--- src/rtl/ad747x_pkg.sv ---
// Shared types, constants and helpers for the AD747x multi-channel reader.
// Frame layout and clock-count conversion live here.
package ad747x_pkg;

    typedef enum logic [2:0] {
        S_IDLE,
        S_SETUP,
        S_SHIFT,
        S_QUIET,
        S_STROBE,
        S_GAP
    } state_t;

    localparam int FRAME_BITS = 16;
    localparam int LEAD_ZEROS = 4;

    function automatic int ceil_clks(input longint freq, input longint ns);
        return int'((freq * ns + longint'(999_999_999)) / longint'(1_000_000_000));
    endfunction

    function automatic bit legal_bits(input int bits);
        return (bits == 12) || (bits == 10) || (bits == 8);
    endfunction

endpackage

--- src/rtl/ad747x_sclk_gen.sv ---
// SCLK phase generator: low phase first, then high, for one 16-period frame.
module ad747x_sclk_gen
    import ad747x_pkg::*;
#(
    parameter int CLK_DIV = 5
) (
    input  logic clk,
    input  logic rst,
    input  logic en,
    input  logic clr,
    output logic sclk,
    output logic fall,
    output logic done
);

    localparam int LOW = CLK_DIV - CLK_DIV / 2;
    localparam int PW  = $clog2(CLK_DIV);

    logic [PW-1:0] ph;
    logic [PW-1:0] ph_n;
    logic          active;
    logic [4:0]    cnt;
    logic          sclk_n;

    always_comb begin
        ph_n = '0;
        if (active && ph != PW'(CLK_DIV - 1)) begin
            ph_n = ph + 1'b1;
        end
        sclk_n = en ? (ph_n >= PW'(LOW)) : 1'b1;
    end

    // en is the look-ahead "next cycle is SHIFT", so fall marks the sampling edge
    assign fall = en && sclk && !sclk_n;
    assign done = (cnt == 5'(FRAME_BITS)) && (ph == PW'(CLK_DIV - 1));

    always_ff @(posedge clk or posedge rst) begin
        if (rst) begin
            ph     <= '0;
            active <= 1'b0;
            cnt    <= '0;
            sclk   <= 1'b1;
        end else if (clr || !en) begin
            ph     <= '0;
            active <= 1'b0;
            cnt    <= '0;
            sclk   <= 1'b1;
        end else begin
            ph     <= ph_n;
            active <= 1'b1;
            sclk   <= sclk_n;
            if (fall) begin
                cnt <= cnt + 1'b1;
            end
        end
    end

endmodule

--- src/rtl/shift_register.sv ---
// Left-shifting serial-in capture register.
module shift_register #(
    parameter int WIDTH = 16
) (
    input  logic             clk,
    input  logic             rst,
    input  logic             en,
    input  logic             din,
    output logic [WIDTH-1:0] q
);

    always_ff @(posedge clk or posedge rst) begin
        if (rst) begin
            q <= '0;
        end else if (en) begin
            q <= {q[WIDTH-2:0], din};
        end
    end

endmodule

--- src/rtl/timer.sv ---
// Down-counting interval timer; done is high in the last cycle of a loaded interval.
module timer #(
    parameter int W = 8
) (
    input  logic         clk,
    input  logic         rst,
    input  logic         start,
    input  logic [W-1:0] ticks,
    output logic         done
);

    logic [W-1:0] cnt;

    always_ff @(posedge clk or posedge rst) begin
        if (rst) begin
            cnt <= '0;
        end else if (start) begin
            cnt <= ticks - 1'b1;
        end else if (cnt != '0) begin
            cnt <= cnt - 1'b1;
        end
    end

    assign done = (cnt == '0);

endmodule

--- src/rtl/ad747x_multi_interface.sv ---
// Multi-channel AD7476A/7477/7478 reader sharing one SCLK/CS# pair.
// One-shot or rate-limited continuous sampling with per-channel framing check.
module ad747x_multi_interface
    import ad747x_pkg::*;
#(
    parameter int CLK_FREQ_HZ     = 100_000_000,
    parameter int SCLK_FREQ_HZ    = 20_000_000,
    parameter int CHANNELS        = 1,
    parameter int DATA_BITS       = 12,
    parameter int MIN_PERIOD_CLKS = 100
) (
    input  logic                          clk_i,
    input  logic                          rst_i,
    input  logic                          request_i,
    input  logic                          continuous_i,
    output logic                          busy_o,
    output logic [CHANNELS*DATA_BITS-1:0] data_o,
    output logic [CHANNELS-1:0]           frame_err_o,
    output logic                          data_valid_o,
    output logic                          sclk_o,
    output logic                          cs_n_o,
    input  logic [CHANNELS-1:0]           sdata_i
);

    localparam int CLK_DIV = CLK_FREQ_HZ / SCLK_FREQ_HZ;
    localparam int T2_RAW  = ceil_clks(CLK_FREQ_HZ, 10);
    localparam int T2      = (T2_RAW < 1) ? 1 : T2_RAW;
    localparam int QUIET   = ceil_clks(CLK_FREQ_HZ, 86);
    localparam int TMAX    = (T2 > QUIET) ? T2 : QUIET;
    localparam int TW      = $clog2(TMAX + 1);

    if (SCLK_FREQ_HZ > 20_000_000 || CLK_DIV < 2) begin : g_bad_clk
        $error("ad747x: SCLK must be <= 20 MHz with CLK_DIV >= 2");
    end
    if (CHANNELS < 1) begin : g_bad_ch
        $error("ad747x: CHANNELS must be >= 1");
    end
    if (!legal_bits(DATA_BITS)) begin : g_bad_bits
        $error("ad747x: DATA_BITS must be 12, 10 or 8");
    end

    state_t          state;
    state_t          next;
    logic            pend;
    logic [31:0]     pcnt;
    logic            enter_setup;
    logic            period_ok;
    logic            go;
    logic            tmr_start;
    logic            tmr_done;
    logic [TW-1:0]   tmr_ticks;
    logic            sc_fall;
    logic            sc_done;
    logic            cs_d;
    logic            busy_d;
    logic            valid_d;
    logic            load;
    logic [FRAME_BITS-1:0] sh [CHANNELS];

    assign enter_setup = (next == S_SETUP) && (state != S_SETUP);
    assign period_ok   = (pcnt + 32'd1 >= 32'(MIN_PERIOD_CLKS));
    assign go          = continuous_i || pend;
    assign tmr_start   = enter_setup || ((next == S_QUIET) && (state != S_QUIET));
    assign tmr_ticks   = enter_setup ? TW'(T2) : TW'(QUIET);

    always_ff @(posedge clk_i or posedge rst_i) begin
        if (rst_i) begin
            state        <= S_IDLE;
            cs_n_o       <= 1'b1;
            busy_o       <= 1'b0;
            data_valid_o <= 1'b0;
        end else begin
            state        <= next;
            cs_n_o       <= cs_d;
            busy_o       <= busy_d;
            data_valid_o <= valid_d;
        end
    end

    always_comb begin
        next = state;
        unique case (state)
            S_IDLE:   if (request_i || continuous_i) next = S_SETUP;
            S_SETUP:  if (tmr_done) next = S_SHIFT;
            S_SHIFT:  if (sc_done) next = S_QUIET;
            S_QUIET:  if (tmr_done) next = S_STROBE;
            S_STROBE: next = !go ? S_IDLE : (period_ok ? S_SETUP : S_GAP);
            S_GAP:    if (period_ok) next = go ? S_SETUP : S_IDLE;
            default:  next = S_IDLE;
        endcase
    end

    // outputs are registered from the next state so they line up with it
    always_comb begin
        cs_d    = !((next == S_SETUP) || (next == S_SHIFT));
        busy_d  = (next == S_SETUP) || (next == S_SHIFT) ||
                  (next == S_QUIET) || (next == S_STROBE);
        valid_d = (next == S_STROBE);
        load    = (next == S_STROBE) && (state != S_STROBE);
    end

    always_ff @(posedge clk_i or posedge rst_i) begin
        if (rst_i) begin
            pend <= 1'b0;
            pcnt <= '0;
        end else begin
            if (enter_setup) begin
                pend <= 1'b0;
            end else if (request_i && state != S_IDLE) begin
                pend <= 1'b1;
            end
            if (enter_setup) begin
                pcnt <= '0;
            end else if (pcnt < 32'(MIN_PERIOD_CLKS)) begin
                pcnt <= pcnt + 32'd1;
            end
        end
    end

    always_ff @(posedge clk_i or posedge rst_i) begin
        if (rst_i) begin
            data_o      <= '0;
            frame_err_o <= '0;
        end else if (load) begin
            for (int ch = 0; ch < CHANNELS; ch++) begin
                data_o[ch*DATA_BITS +: DATA_BITS] <=
                    sh[ch][FRAME_BITS-LEAD_ZEROS-1 -: DATA_BITS];
                frame_err_o[ch] <= |sh[ch][FRAME_BITS-1 -: LEAD_ZEROS];
            end
        end
    end

    timer #(.W(TW)) u_timer (
        .clk   (clk_i),
        .rst   (rst_i),
        .start (tmr_start),
        .ticks (tmr_ticks),
        .done  (tmr_done)
    );

    ad747x_sclk_gen #(.CLK_DIV(CLK_DIV)) u_sclk (
        .clk  (clk_i),
        .rst  (rst_i),
        .en   (next == S_SHIFT),
        .clr  (state == S_IDLE),
        .sclk (sclk_o),
        .fall (sc_fall),
        .done (sc_done)
    );

    for (genvar ch = 0; ch < CHANNELS; ch++) begin : g_ch
        shift_register #(.WIDTH(FRAME_BITS)) u_sr (
            .clk (clk_i),
            .rst (rst_i),
            .en  (sc_fall),
            .din (sdata_i[ch]),
            .q   (sh[ch])
        );
    end

endmodule
--- config.mk ---
export PLATFORM = asap7
export DESIGN_NAME = ad747x_multi_interface
export DESIGN_NICKNAME = d
export VERILOG_FILES = /design/src/rtl/ad747x_pkg.sv /design/src/rtl/ad747x_sclk_gen.sv /design/src/rtl/shift_register.sv /design/src/rtl/timer.sv /design/src/rtl/ad747x_multi_interface.sv
export SDC_FILE = /design/constraint.sdc
export NUM_CORES = 1
export LEC_CHECK = 0
export ABC_AREA = 1
export BUFFER_PORTS_ARGS = -buffer_cell BUFx3_ASAP7_75t_R
export CAP_MARGIN = 20
export CORE_ASPECT_RATIO = 1.4
export CORE_MARGIN = 1.5
export CORE_UTILIZATION = 25
export CORNER = TC
export DETAILED_ROUTE_END_ITERATION = 16
export PLACE_DENSITY = 0.51
export SETUP_SLACK_MARGIN = 40.0
export SLEW_MARGIN = 10
export SYNTH_ARGS = -nofsm -noshare
export SYNTH_HDL_FRONTEND = slang
export SYNTH_SLANG_ARGS = --single-unit
--- constraint.sdc ---
# times in ps, capacitances in fF
create_clock -name clk_i -period 445 [get_ports clk_i]
set_input_delay 0 -clock clk_i [delete_from_list [all_inputs] [get_ports clk_i]]
set_output_delay 0 -clock clk_i [all_outputs]
set_load 1 [all_outputs]
==> run_results.csv, run 1 <==
group,metric,value,unit
floorplan,die_y,22.9,µm
yosys,ys_seq_area_frac,0.441,
clock_network,tritoncts.num_buffers,9,
finish,antenna_cells,0,
critical_path,r2r_cells,20,
floorplan,die_w,17.2,µm
critical_path,r2r-end,"g_ch[0].u_sr.q[13]",
yosys,synth-main-ff-cell,"DFFASRHQNx1",
place,dp_cells,818,
place,placed_area,86.1,µm²
timing,timing.final.crit_share,1.06,
power,p_int,207,µW
global_routing,grt_max_degree,44,
clock_network,clock_sinks,82,
floorplan,dieArea,393,µm²
global_routing,grt_pass1_wl,2.30,mm
yosys,yosys.cell_count.top_type,"NOR2x1",
routing,vias,4715,
timing,hold_violations,0,
outcome,status,"finished with violations",
hold_path,hold_class,"input port to register",
critical_path,end_kind,"register",
yosys,async_flop_share,1.00,
power,swShare,0.316,
routing,ant_nets,0,
yosys,yosys-top-cells-count,"94 x NOR2x1, 82 x DFFASRHQNx1, 79 x INVx1",
yosys,syn_area,70.5,µm²
yosys,synth_area_leaders,"DFFASRHQNx1 44%, NOR2x1 12%, NAND2x1 6.3%, AND2x2 5.1%, INVx1 4.9%",
clock_network,htree_levels,3,
floorplan,rows,73,
hold_path,whs_endpoint,"state[0]",
timing,timing.fmax,2130,MHz
place,hpwl,1.09,mm
place,gp_congestion,0.521,
routing,wl,1.43,mm
timing,worst_pin_slew,195,ps
timing,finClkSkew,5.37,ps
routing,dr.pass1.iters,2,
clock_network,insertion_delay,67,ps
global_routing,grt_pass1_vias,4540,
yosys,synth_area_per_cell,0.135,µm²
clock_network,cts_root_buf,"BUFx4",
place,pre_cts_slack,-25.9,ps
critical_path,r2r-start,"pcnt[6]",
critical_path,r2r_slack,-25,ps
finish,nNetsFinal,710,
critical_path,required,494,ps
timing,whs,7.97,ps
floorplan,ioPinCount,22,
clock_network,cts_tree,"done",
finish,drive_above_1_share,0.315,
routing,wl_per_cell,1.67,µm
critical_path,startpoint_type,"register",
timing,relSlewSlack,0.389,
routing,drc,0,
power,p_clk_frac,0.464,
global_routing,grt-ovfl-total,0,
routing,via_per_inst,5.51,
power,share_comb_of_total_power,0.052,
hold_path,hold_start,"continuous_i",
clock_network,cts_buffer_depth,2,
power,p_sw,95.7,µW
critical_path,crit_type,"register to register",
power,pwr_density_cell,3310,mW/mm²
finish,fin_util,0.328,
power,p_leak,86.6,nW
yosys,synth.distinct_cells,33,
timing,drv_slew,0,
job,max_cap_viol_count,0,
timing,setup_slack,-24.7,ps
yosys,synth_top_cell_area_share,0.441,
routing,initialDrtViolationCount,88,
finish,synthToLayoutAreaGrowth,29.5,%
critical_path,critPathMaxFanout,6,
timing,fin_setup_tns,-789,ps
global_routing,globalRouteTotalUtil,0.0458,
yosys,synth-seq-cells,82,
hold_path,hold_depth,5,
yosys,yosysWarnings,1,
timing,setup_viol,53,
timing,fin_crit,470,ps
floorplan,core,279,µm²
clock_network,path_clk_slew,28,ps
critical_path,crit_arrival,519,ps
timing,rsz0062_at_grt,"yes",
power,p_seq_frac,0.484,
yosys,synthCells,522,
outcome,violations,"negative setup slack",
yosys,yosys.area.top_type,"DFFASRHQNx1",
finish,stdcell_count,856,
floorplan,initial_core_util,0.253,
finish,design_area,91.3,µm²
place,io_buffers,21,
power,finalPower,303,µW
power,peakVddDrop,0.00101,V
worst max-delay path by stage:
stage / from / endpoint
floorplan: pcnt[1] / g_ch[0].u_sr.q[12]
global placement: pcnt[7] / g_ch[0].u_sr.q[8]
detailed placement: pcnt[7] / g_ch[0].u_sr.q[8]
CTS: pcnt[9] / g_ch[0].u_sr.q[8]
global route: pcnt[6] / g_ch[0].u_sr.q[6]
finish: pcnt[6] / g_ch[0].u_sr.q[13]
final cells by class:
class | instances | area, µm²
Inverter | 80 | 3.66
Tie cell | 82 | 3.59
Sequential cell | 82 | 31.1
Timing Repair inverter | 1 | 0.117
Multi-Input combinational cell | 347 | 36.8
Timing Repair Buffer | 102 | 10.1
Clock inverter | 5 | 0.452
Clock buffer | 11 | 1.27
Fill cell | 1402 | 188
Tap cell | 146 | 4.26
sequential cells by signal, summed over array words and instances (netlist names):
| signal | cells |
|---|---|
| pend | 1 |
| pcnt | 32 |
| g_ch.u_sr.q | 16 |
| data_o | 12 |
| busy_o | 1 |
| u_sclk.cnt | 5 |
| u_timer.cnt | 4 |
| u_sclk.ph | 3 |
| state | 3 |
| u_sclk.sclk | 1 |
| u_sclk.active | 1 |
| frame_err_o | 1 |
| data_valid_o | 1 |
| cs_n_o | 1 |
critical path, stage by stage, from the launching register on:
cell and delay, ps:
DFFASRHQNx1 84, NOR2x2 27, NAND2x1 14, NOR2x1 16, NAND2x1 19, BUFx3 24, OR2x2 24, NAND2x1 12
NAND2x1 11, NOR2x1 15, NAND2x1 11, NOR2x1 12, NAND2x1 15, AOI21x1 22, OR2x2 29, NOR2x2 14
NAND2x2 17, NOR2x2 21, BUFx6f 28, NAND2x1 11, OA21x2 23
kinds of logic after synthesis:
group,count (synthesis),share of synthesized area
compound gates,77,0.116
xor+xnor,15,0.0343
buf+inv,92,0.0662
flops,82,0.441
other cells,1,0.000620
simple gates,255,0.342
per-layer routing:
layer  track usage  vias up  routed length, µm
M1               -     1916                  -
M2          0.0922     2676                546
M3           0.103       96                804
M4         0.00954       27                 47
M5          0.0161        0                 31
M6               0        0                  0
M7               0        -                  0
placed cells by master, fill, tap and decap left out, types with 2 or more instances in the layout:
cell type,n
XOR2x2,13
DFFASRHQNx1,82
AND2x4,20
INVx2,4
INVx4,2
OR3x1,6
BUFx6f,17
AO21x2,6
BUFx4,9
NOR2x2,13
AND5x1,4
OAI21x1,12
AOI21x1,15
AND2x2,21
AND3x1,24
NAND2x2,10
BUFx3,73
OA21x2,5
NAND3x1,5
NAND2x1,47
BUFx12f,2
INVx5,2
OR4x1,2
NOR3x1,5
BUFx2,10
NOR2x1,87
BUFx8,2
OR2x2,2
AND4x1,7
INVx1,75
AO21x1,30
OA211x2,6
TIEHIx1,82
power by group through the flow:
stage	Combinational [mW]	Clock (mW)	Sequential (mW)
2_1_floorplan	0.0115	0	0.152
3_3_place_gp	0.0144	0	0.151
3_5_place_dp	0.0145	0	0.151
4_1_cts	0.0158	0.145	0.146
5_1_grt	0.0173	0.152	0.146
6_report	0.0159	0.140	0.146
repair_timing:
action,CTS,global route
setup buffers,6,4
hold buffers,9,1
gates resized for setup,29,7
endpoints found under the hold margin,43,1
pin swaps,15,0
gates cloned,2,0
endpoints found under the setup margin,65,65
(Power assumes the default switching activity.)
==> run 2: changes to the inputs <==
--- a/config.mk
+++ b/config.mk
@@ -8,12 +8,14 @@
 export ABC_AREA = 1
 export BUFFER_PORTS_ARGS = -buffer_cell BUFx3_ASAP7_75t_R
 export CAP_MARGIN = 20
+export CELL_PAD_IN_SITES_DETAIL_PLACEMENT = 0
+export CELL_PAD_IN_SITES_GLOBAL_PLACEMENT = 1
 export CORE_ASPECT_RATIO = 1.4
 export CORE_MARGIN = 1.5
 export CORE_UTILIZATION = 25
 export CORNER = TC
 export DETAILED_ROUTE_END_ITERATION = 16
-export PLACE_DENSITY = 0.51
+export PLACE_DENSITY = 0.57
 export SETUP_SLACK_MARGIN = 40.0
 export SLEW_MARGIN = 10
 export SYNTH_ARGS = -nofsm -noshare
==> run 2 against run 1 <==
Against the previous run:
- the run still ends with negative setup slack unresolved
- worst setup slack better by 5.3 ps
- clock-buffer cell count is 2 lower
- maximum frequency is 1.1% higher
- via count decreased by 0.85%
- flip-flop and latch count did not move
- clock skew fell by 0.75 ps
- power is 0.63% lower
- clock power barely moved
- non-clock buffer count shrank 4
- highest routed layer unchanged
==> run_results.csv, run 2 (synthesis results as in run 1) <==
group,metric,value,unit
outcome,status,"finished with violations",
outcome,violations,"negative setup slack",
floorplan,dieArea,393,µm²
timing,rsz0062_at_grt,"yes",
routing,ant_nets,0,
finish,drive_above_1_share,0.301,
clock_network,path_clk_slew,29,ps
floorplan,ioPinCount,22,
finish,antenna_cells,0,
critical_path,critPathMaxFanout,10,
timing,timing.final.crit_share,1.04,
routing,wl_m3,832,µm
clock_network,cts_root_buf,"BUFx4",
power,p_leak,81.7,nW
global_routing,globalRouteTotalUtil,0.0457,
floorplan,rows,73,
routing,dr.pass1.iters,2,
critical_path,end_kind,"register",
routing,wl_per_cell,1.68,µm
clock_network,cts_buffer_depth,2,
finish,stdcell_count,851,
routing,initialDrtViolationCount,103,
routing,drc,0,
global_routing,grt-ovfl-total,0,
place,dp_cells,814,
critical_path,startpoint_type,"register",
finish,nNetsFinal,705,
timing,relSlewSlack,0.416,
clock_network,htree_levels,3,
critical_path,required,509,ps
floorplan,die_w,17.2,µm
power,finalPower,301,µW
place,gp_congestion,0.566,
routing,wl_m4,57,µm
routing,wl_m2,515,µm
clock_network,insertion_delay,67,ps
finish,biggestRegsByFlops,"pcnt: 32 flops, g_ch.u_sr.q: 16 flops, data_o: 12 flops",
timing,fin_crit,464,ps
timing,finClkSkew,4.62,ps
finish,regMostFlops,"pcnt",
finish,largest_register_ffs,32,
clock_network,cts_tree,"done",
timing,hold_violations,0,
finish,mostFrequentLayoutCell,"NOR2x1",
timing,timing.fmax,2150,MHz
timing,whs,2.52,ps
timing,setup_viol,47,
clock_network,tritoncts.num_buffers,9,
routing,wl,1.43,mm
routing,via_per_inst,5.49,
place,hpwl,1.10,mm
critical_path,crit_type,"register to register",
clock_network,clock_sinks,82,
global_routing,grt_pass1_vias,4758,
place,pre_cts_slack,-25.3,ps
finish,final_cell_mix,"90 x NOR2x1, 82 x DFFASRHQNx1, 82 x TIEHIx1, 77 x INVx1, 76 x BUFx3",
global_routing,grt_pass1_wl,2.33,mm
floorplan,core,279,µm²
timing,drv_slew,0,
global_routing,grt_max_degree,39,
place,io_buffers,21,
job,max_cap_viol_count,0,
power,pwr_density_cell,3350,mW/mm²
power,peakVddDrop,0.00118,V
hold_path,hold_class,"input port to async pin",
finish,synthToLayoutAreaGrowth,27.2,%
routing,vias,4675,
critical_path,crit_arrival,528,ps
timing,setup_slack,-19.4,ps
timing,worst_pin_slew,187,ps
floorplan,initial_core_util,0.253,
floorplan,die_y,22.9,µm
## run 2: cell types whose count changed in the layout (fill, tap and decap cells not counted), moves of 3 or more
cell and change:
BUFx6f -8, AND2x2 +3, AND2x4 -3, BUFx3 +3, BUFx4f +3, NOR2x1 +3
NOR2x2 -3
## run 2: through the flow
stage / util / area [µm²] / setup TNS (ps)
finish: 0.322 / 89.7 / -589
global route: 0.322 / 89.7 / -1754
CTS: 0.321 / 89.4 / -772
detailed placement: 0.307 / 85.5 / -865
global placement: 0.307 / 85.5 / -792
floorplan: - / 75.6 / -532
## run 2: final cells by class
type,instances,area [µm²]
multi-input combinational,347,36.3
fill,1349,189
tap,146,4.26
clock buffer,9,0.919
clock inverter,7,0.948
sequential,82,31.1
timing repair buffer,98,9.04
tie,82,3.59
inverter,80,3.57
## run 2: worst paths after layout
path                              start                  to  slack [ps]  depth (start not counted)
min in group clk_i         continuous_i            state[0]           7                          5
setup reg to reg                pcnt[3]  g_ch[0].u_sr.q[10]         -19                         18
setup / recovery                pcnt[3]  g_ch[0].u_sr.q[10]         -19                         18
hold / removal                    rst_i      u_timer.cnt[2]           3                          4
max in group asynchronous         rst_i         frame_err_o         335                          5
hold reg to reg             frame_err_o         frame_err_o          58                          1
## run 2: report_power, final
group / switching [mW] / total (mW) / internal (mW)
registers: 0.00105 / 0.146 / 0.145
clock network: 0.0921 / 0.139 / 0.0467
logic: 0.0116 / 0.0158 / 0.00410
total: 0.105 / 0.301 / 0.196
## run 2: repair_timing
| item | CTS | global route |
|---|---|---|
| hold endpoints to repair | 37 | 0 |
| hold buffers | 10 | 0 |
| gates cloned | 2 | 0 |
| setup endpoints to repair | 65 | 65 |
| setup buffers | 7 | 2 |
| pin swaps | 5 | 4 |
| resized for setup | 11 | 3 |
## run 2: metal layers
layer | GRT usage | part of all wire
M2 | 0.0863 | 0.36
M3 | 0.109 | 0.58
M4 | 0.0119 | 0.040
M5 | 0.0114 | 0.016
M6 | 0 | 0
M7 | 0 | 0
## run 2: worst max-delay path, cell delays in order (launching register included)
cell	delay [ps]
DFFASRHQNx1	75
NOR2x1	28
NAND2x2	15
BUFx6f	23
NOR3x1	28
NAND2x1	22
XOR2x2	40
NOR3x1	15
NAND2x1	17
NOR2x1	13
NAND2x1	19
AOI21x1	18
OR2x2	31
NOR2x2	14
NAND2x2	13
NOR2x2	21
BUFx6f	28
NOR2x1	11
AO21x2	26
==> run 3: changes to the inputs <==
--- a/config.mk
+++ b/config.mk
@@ -5,13 +5,11 @@
 export SDC_FILE = /design/constraint.sdc
 export NUM_CORES = 1
 export LEC_CHECK = 0
-export ABC_AREA = 1
 export BUFFER_PORTS_ARGS = -buffer_cell BUFx3_ASAP7_75t_R
 export CAP_MARGIN = 20
 export CELL_PAD_IN_SITES_DETAIL_PLACEMENT = 0
 export CELL_PAD_IN_SITES_GLOBAL_PLACEMENT = 1
 export CORE_ASPECT_RATIO = 1.4
-export CORE_MARGIN = 1.5
 export CORE_UTILIZATION = 25
 export CORNER = TC
 export DETAILED_ROUTE_END_ITERATION = 16
==> run 3 against run 2 <==
Against the previous run:
- the flow still finishes with violations (negative setup slack)
- sequential share of layout area up 3.4 points
- worst setup slack lost 6.3 ps
- wire length fell by 6.8%
- final cell count decreased by 14%
- critical endpoint is now pcnt[17]
- highest routed layer unchanged
==> run_results.csv, run 3 <==
group,metric,value,unit
finish,nNetsFinal,596,
global_routing,busiest_layer,"M3",
finish,antenna_cells,0,
place,gp_congestion,0.507,
yosys,synth_area_per_cell,0.157,µm²
yosys,yosys-top-cells-count,"82 x DFFASRHQNx1, 36 x INVx1, 29 x AND3x1",
finish,regMostFlops,"pcnt",
timing,rsz0062_at_grt,"yes",
timing,setup_viol,39,
timing,setup_slack,-25.7,ps
critical_path,crit_type,"register to register",
finish,biggestRegsByFlops,"pcnt: 32 flops, g_ch.u_sr.q: 16 flops, data_o: 12 flops",
job,max_cap_viol_count,0,
timing,relSlewSlack,0.534,
power,p_leak,76.2,nW
place,hpwl,977,µm
yosys,async_flop_share,1.00,
critical_path,critPathMaxFanout,7,
routing,initialDrtViolationCount,79,
global_routing,grt_pass1_vias,4223,
critical_path,path_cells,"OR5x2, OR2x6, OR4x1, OR3x1, AO221x1, OR5x1, OA31x2, BUFx6f, NAND2x2, AND2x4",
timing,drv_slew,0,
finish,largest_register_ffs,32,
critical_path,startpoint_type,"register",
routing,drc,0,
yosys,yosys.area.top_type,"DFFASRHQNx1",
yosys,synth_top_cell_area_share,0.490,
global_routing,grt-ovfl-total,0,
outcome,status,"finished with violations",
yosys,synth.distinct_cells,37,
floorplan,die_w,15.5,µm
timing,hold_violations,0,
timing,timing.final.crit_share,1.06,
finish,synthToLayoutAreaGrowth,28.7,%
finish,final_cell_mix,"90 x BUFx3, 82 x DFFASRHQNx1, 82 x TIEHIx1, 35 x INVx1, 29 x AND3x1",
clock_network,clock_sinks,82,
yosys,ys_seq_area_frac,0.490,
global_routing,grt_max_degree,34,
timing,fin_crit,471,ps
yosys,yosys.cell_count.top_type,"DFFASRHQNx1",
yosys,synth-seq-cells,82,
critical_path,required,495,ps
critical_path,cp_slowest_stage_delay,70,ps
critical_path,slowest_stage,"OR5x2",
global_routing,use_m4,0.0140,
clock_network,cts_buffer_depth,2,
yosys,yosysWarnings,1,
hold_path,hold_class,"input port to register",
finish,fin_util,0.327,
floorplan,dieArea,322,µm²
routing,wl,1.33,mm
yosys,synth_area_leaders,"DFFASRHQNx1 49%, NOR2x2 4.4%, AOI21x1 4.2%, AND3x1 4.0%, NAND2x1 3.7%",
outcome,violations,"negative setup slack",
yosys,synth-main-ff-cell,"DFFASRHQNx1",
routing,via_per_inst,6.00,
finish,drive_above_1_share,0.383,
floorplan,rows,69,
power,pwr_density_cell,3570,mW/mm²
critical_path,r2r_slack,-26,ps
place,pre_cts_slack,-41.8,ps
critical_path,end_kind,"register",
finish,mostFrequentLayoutCell,"BUFx3",
place,io_buffers,21,
clock_network,htree_levels,3,
global_routing,m2_usage,0.0994,
global_routing,grt_pass1_wl,2.12,mm
yosys,syn_area,63.4,µm²
timing,timing.fmax,2120,MHz
floorplan,core,249,µm²
floorplan,initial_core_util,0.254,
routing,dr.pass1.iters,3,
global_routing,m3_usage,0.120,
routing,wl_per_cell,1.81,µm
clock_network,path_clk_slew,27,ps
power,peakVddDrop,0.00102,V
routing,ant_nets,0,
clock_network,cts_tree,"done",
clock_network,cts_root_buf,"BUFx4",
global_routing,globalRouteTotalUtil,0.0518,
clock_network,tritoncts.num_buffers,9,
routing,vias,4401,
timing,worst_pin_slew,149,ps
yosys,synthCells,404,
clock_network,insertion_delay,66,ps
floorplan,die_y,20.8,µm
floorplan,ioPinCount,22,
timing,finClkSkew,4.69,ps
critical_path,crit_arrival,521,ps
run 3: final cells by class:
class                   instances  area, µm²
tie cells                      82       3.59
well taps                     138       4.02
fillers                      1188        168
clock buffers                  11       1.27
clock inverters                 5      0.452
flip-flops and latches         82       31.1
inverters                      36       1.59
repair buffers                110       10.0
multi-input cells             270       29.6
run 3: critical path, delay by kind of cell, from the launching register on:
family                 cells  cell delay [ps]
buffers and inverters      1               22
AND/OR/NAND/NOR            7              297
AO/OA/AOI/OAI              2               69
flip-flops                 1               64
run 3: final timing paths:
path                                    start                 end  depth (start not counted)
hold / removal                   continuous_i            state[0]                          5
hold reg to reg            g_ch[0].u_sr.q[15]  g_ch[0].u_sr.q[15]                          1
setup / recovery                      pcnt[0]            pcnt[17]                         10
min in group asynchronous               rst_i            pcnt[10]                          5
max in group asynchronous               rst_i        u_sclk.ph[2]                          6
setup reg to reg                      pcnt[0]            pcnt[17]                         10
run 3: cell families (layout without fill, tap and decap cells):
logic type | count (synthesis) | in the layout | share of synthesized area
flip-flops | 82 | 82 | 0.490
AO/OA/AOI/OAI | 73 | 73 | 0.135
XOR/XNOR | 12 | 12 | 0.0304
buffers and inverters | 52 | 162 | 0.0517
AND/OR/NAND/NOR | 184 | 185 | 0.292
other | 1 | 82 | 0.000690
run 3: timing repair:
| action | CTS | global route |
|---|---|---|
| hold endpoints to repair | 36 | 0 |
| pin swaps | 26 | 12 |
| setup buffers | 9 | 2 |
| setup endpoints to repair | 41 | 41 |
| cloned | 1 | 0 |
| gates resized for setup | 8 | 1 |
| hold buffers | 12 | 0 |
run 3: where the power goes:
group	internal, mW	total, mW	switching (mW)
logic	0.00346	0.0143	0.0108
clock network	0.0571	0.138	0.0812
registers	0.137	0.139	0.00166
total	0.198	0.291	0.0937
run 3: stage by stage:
stage / instance area, µm² / std cells / power, mW / TNS [ps] / hold slack, ps
5_1_grt: 81.6 / 734 / 0.304 / -1219 / 2.22
3_5_place_dp: 77.5 / 694 / 0.156 / -1117 / 26.2
2_1_floorplan: 67.4 / 485 / 0.153 / -658 / 10.7
6_report: 81.6 / 734 / 0.292 / -850 / 4.65
3_3_place_gp: 77.5 / 694 / 0.156 / -1001 / 26.1
4_1_cts: 81.4 / 732 / 0.296 / -871 / 0.0733
run 3: per-layer routing:
| layer | up-vias | routed length (µm) |
|---|---|---|
| M7 | - | 0 |
| M6 | 0 | 0 |
| M5 | 0 | 33 |
| M4 | 27 | 57 |
| M3 | 135 | 762 |
| M2 | 2549 | 478 |
| M1 | 1690 | - |
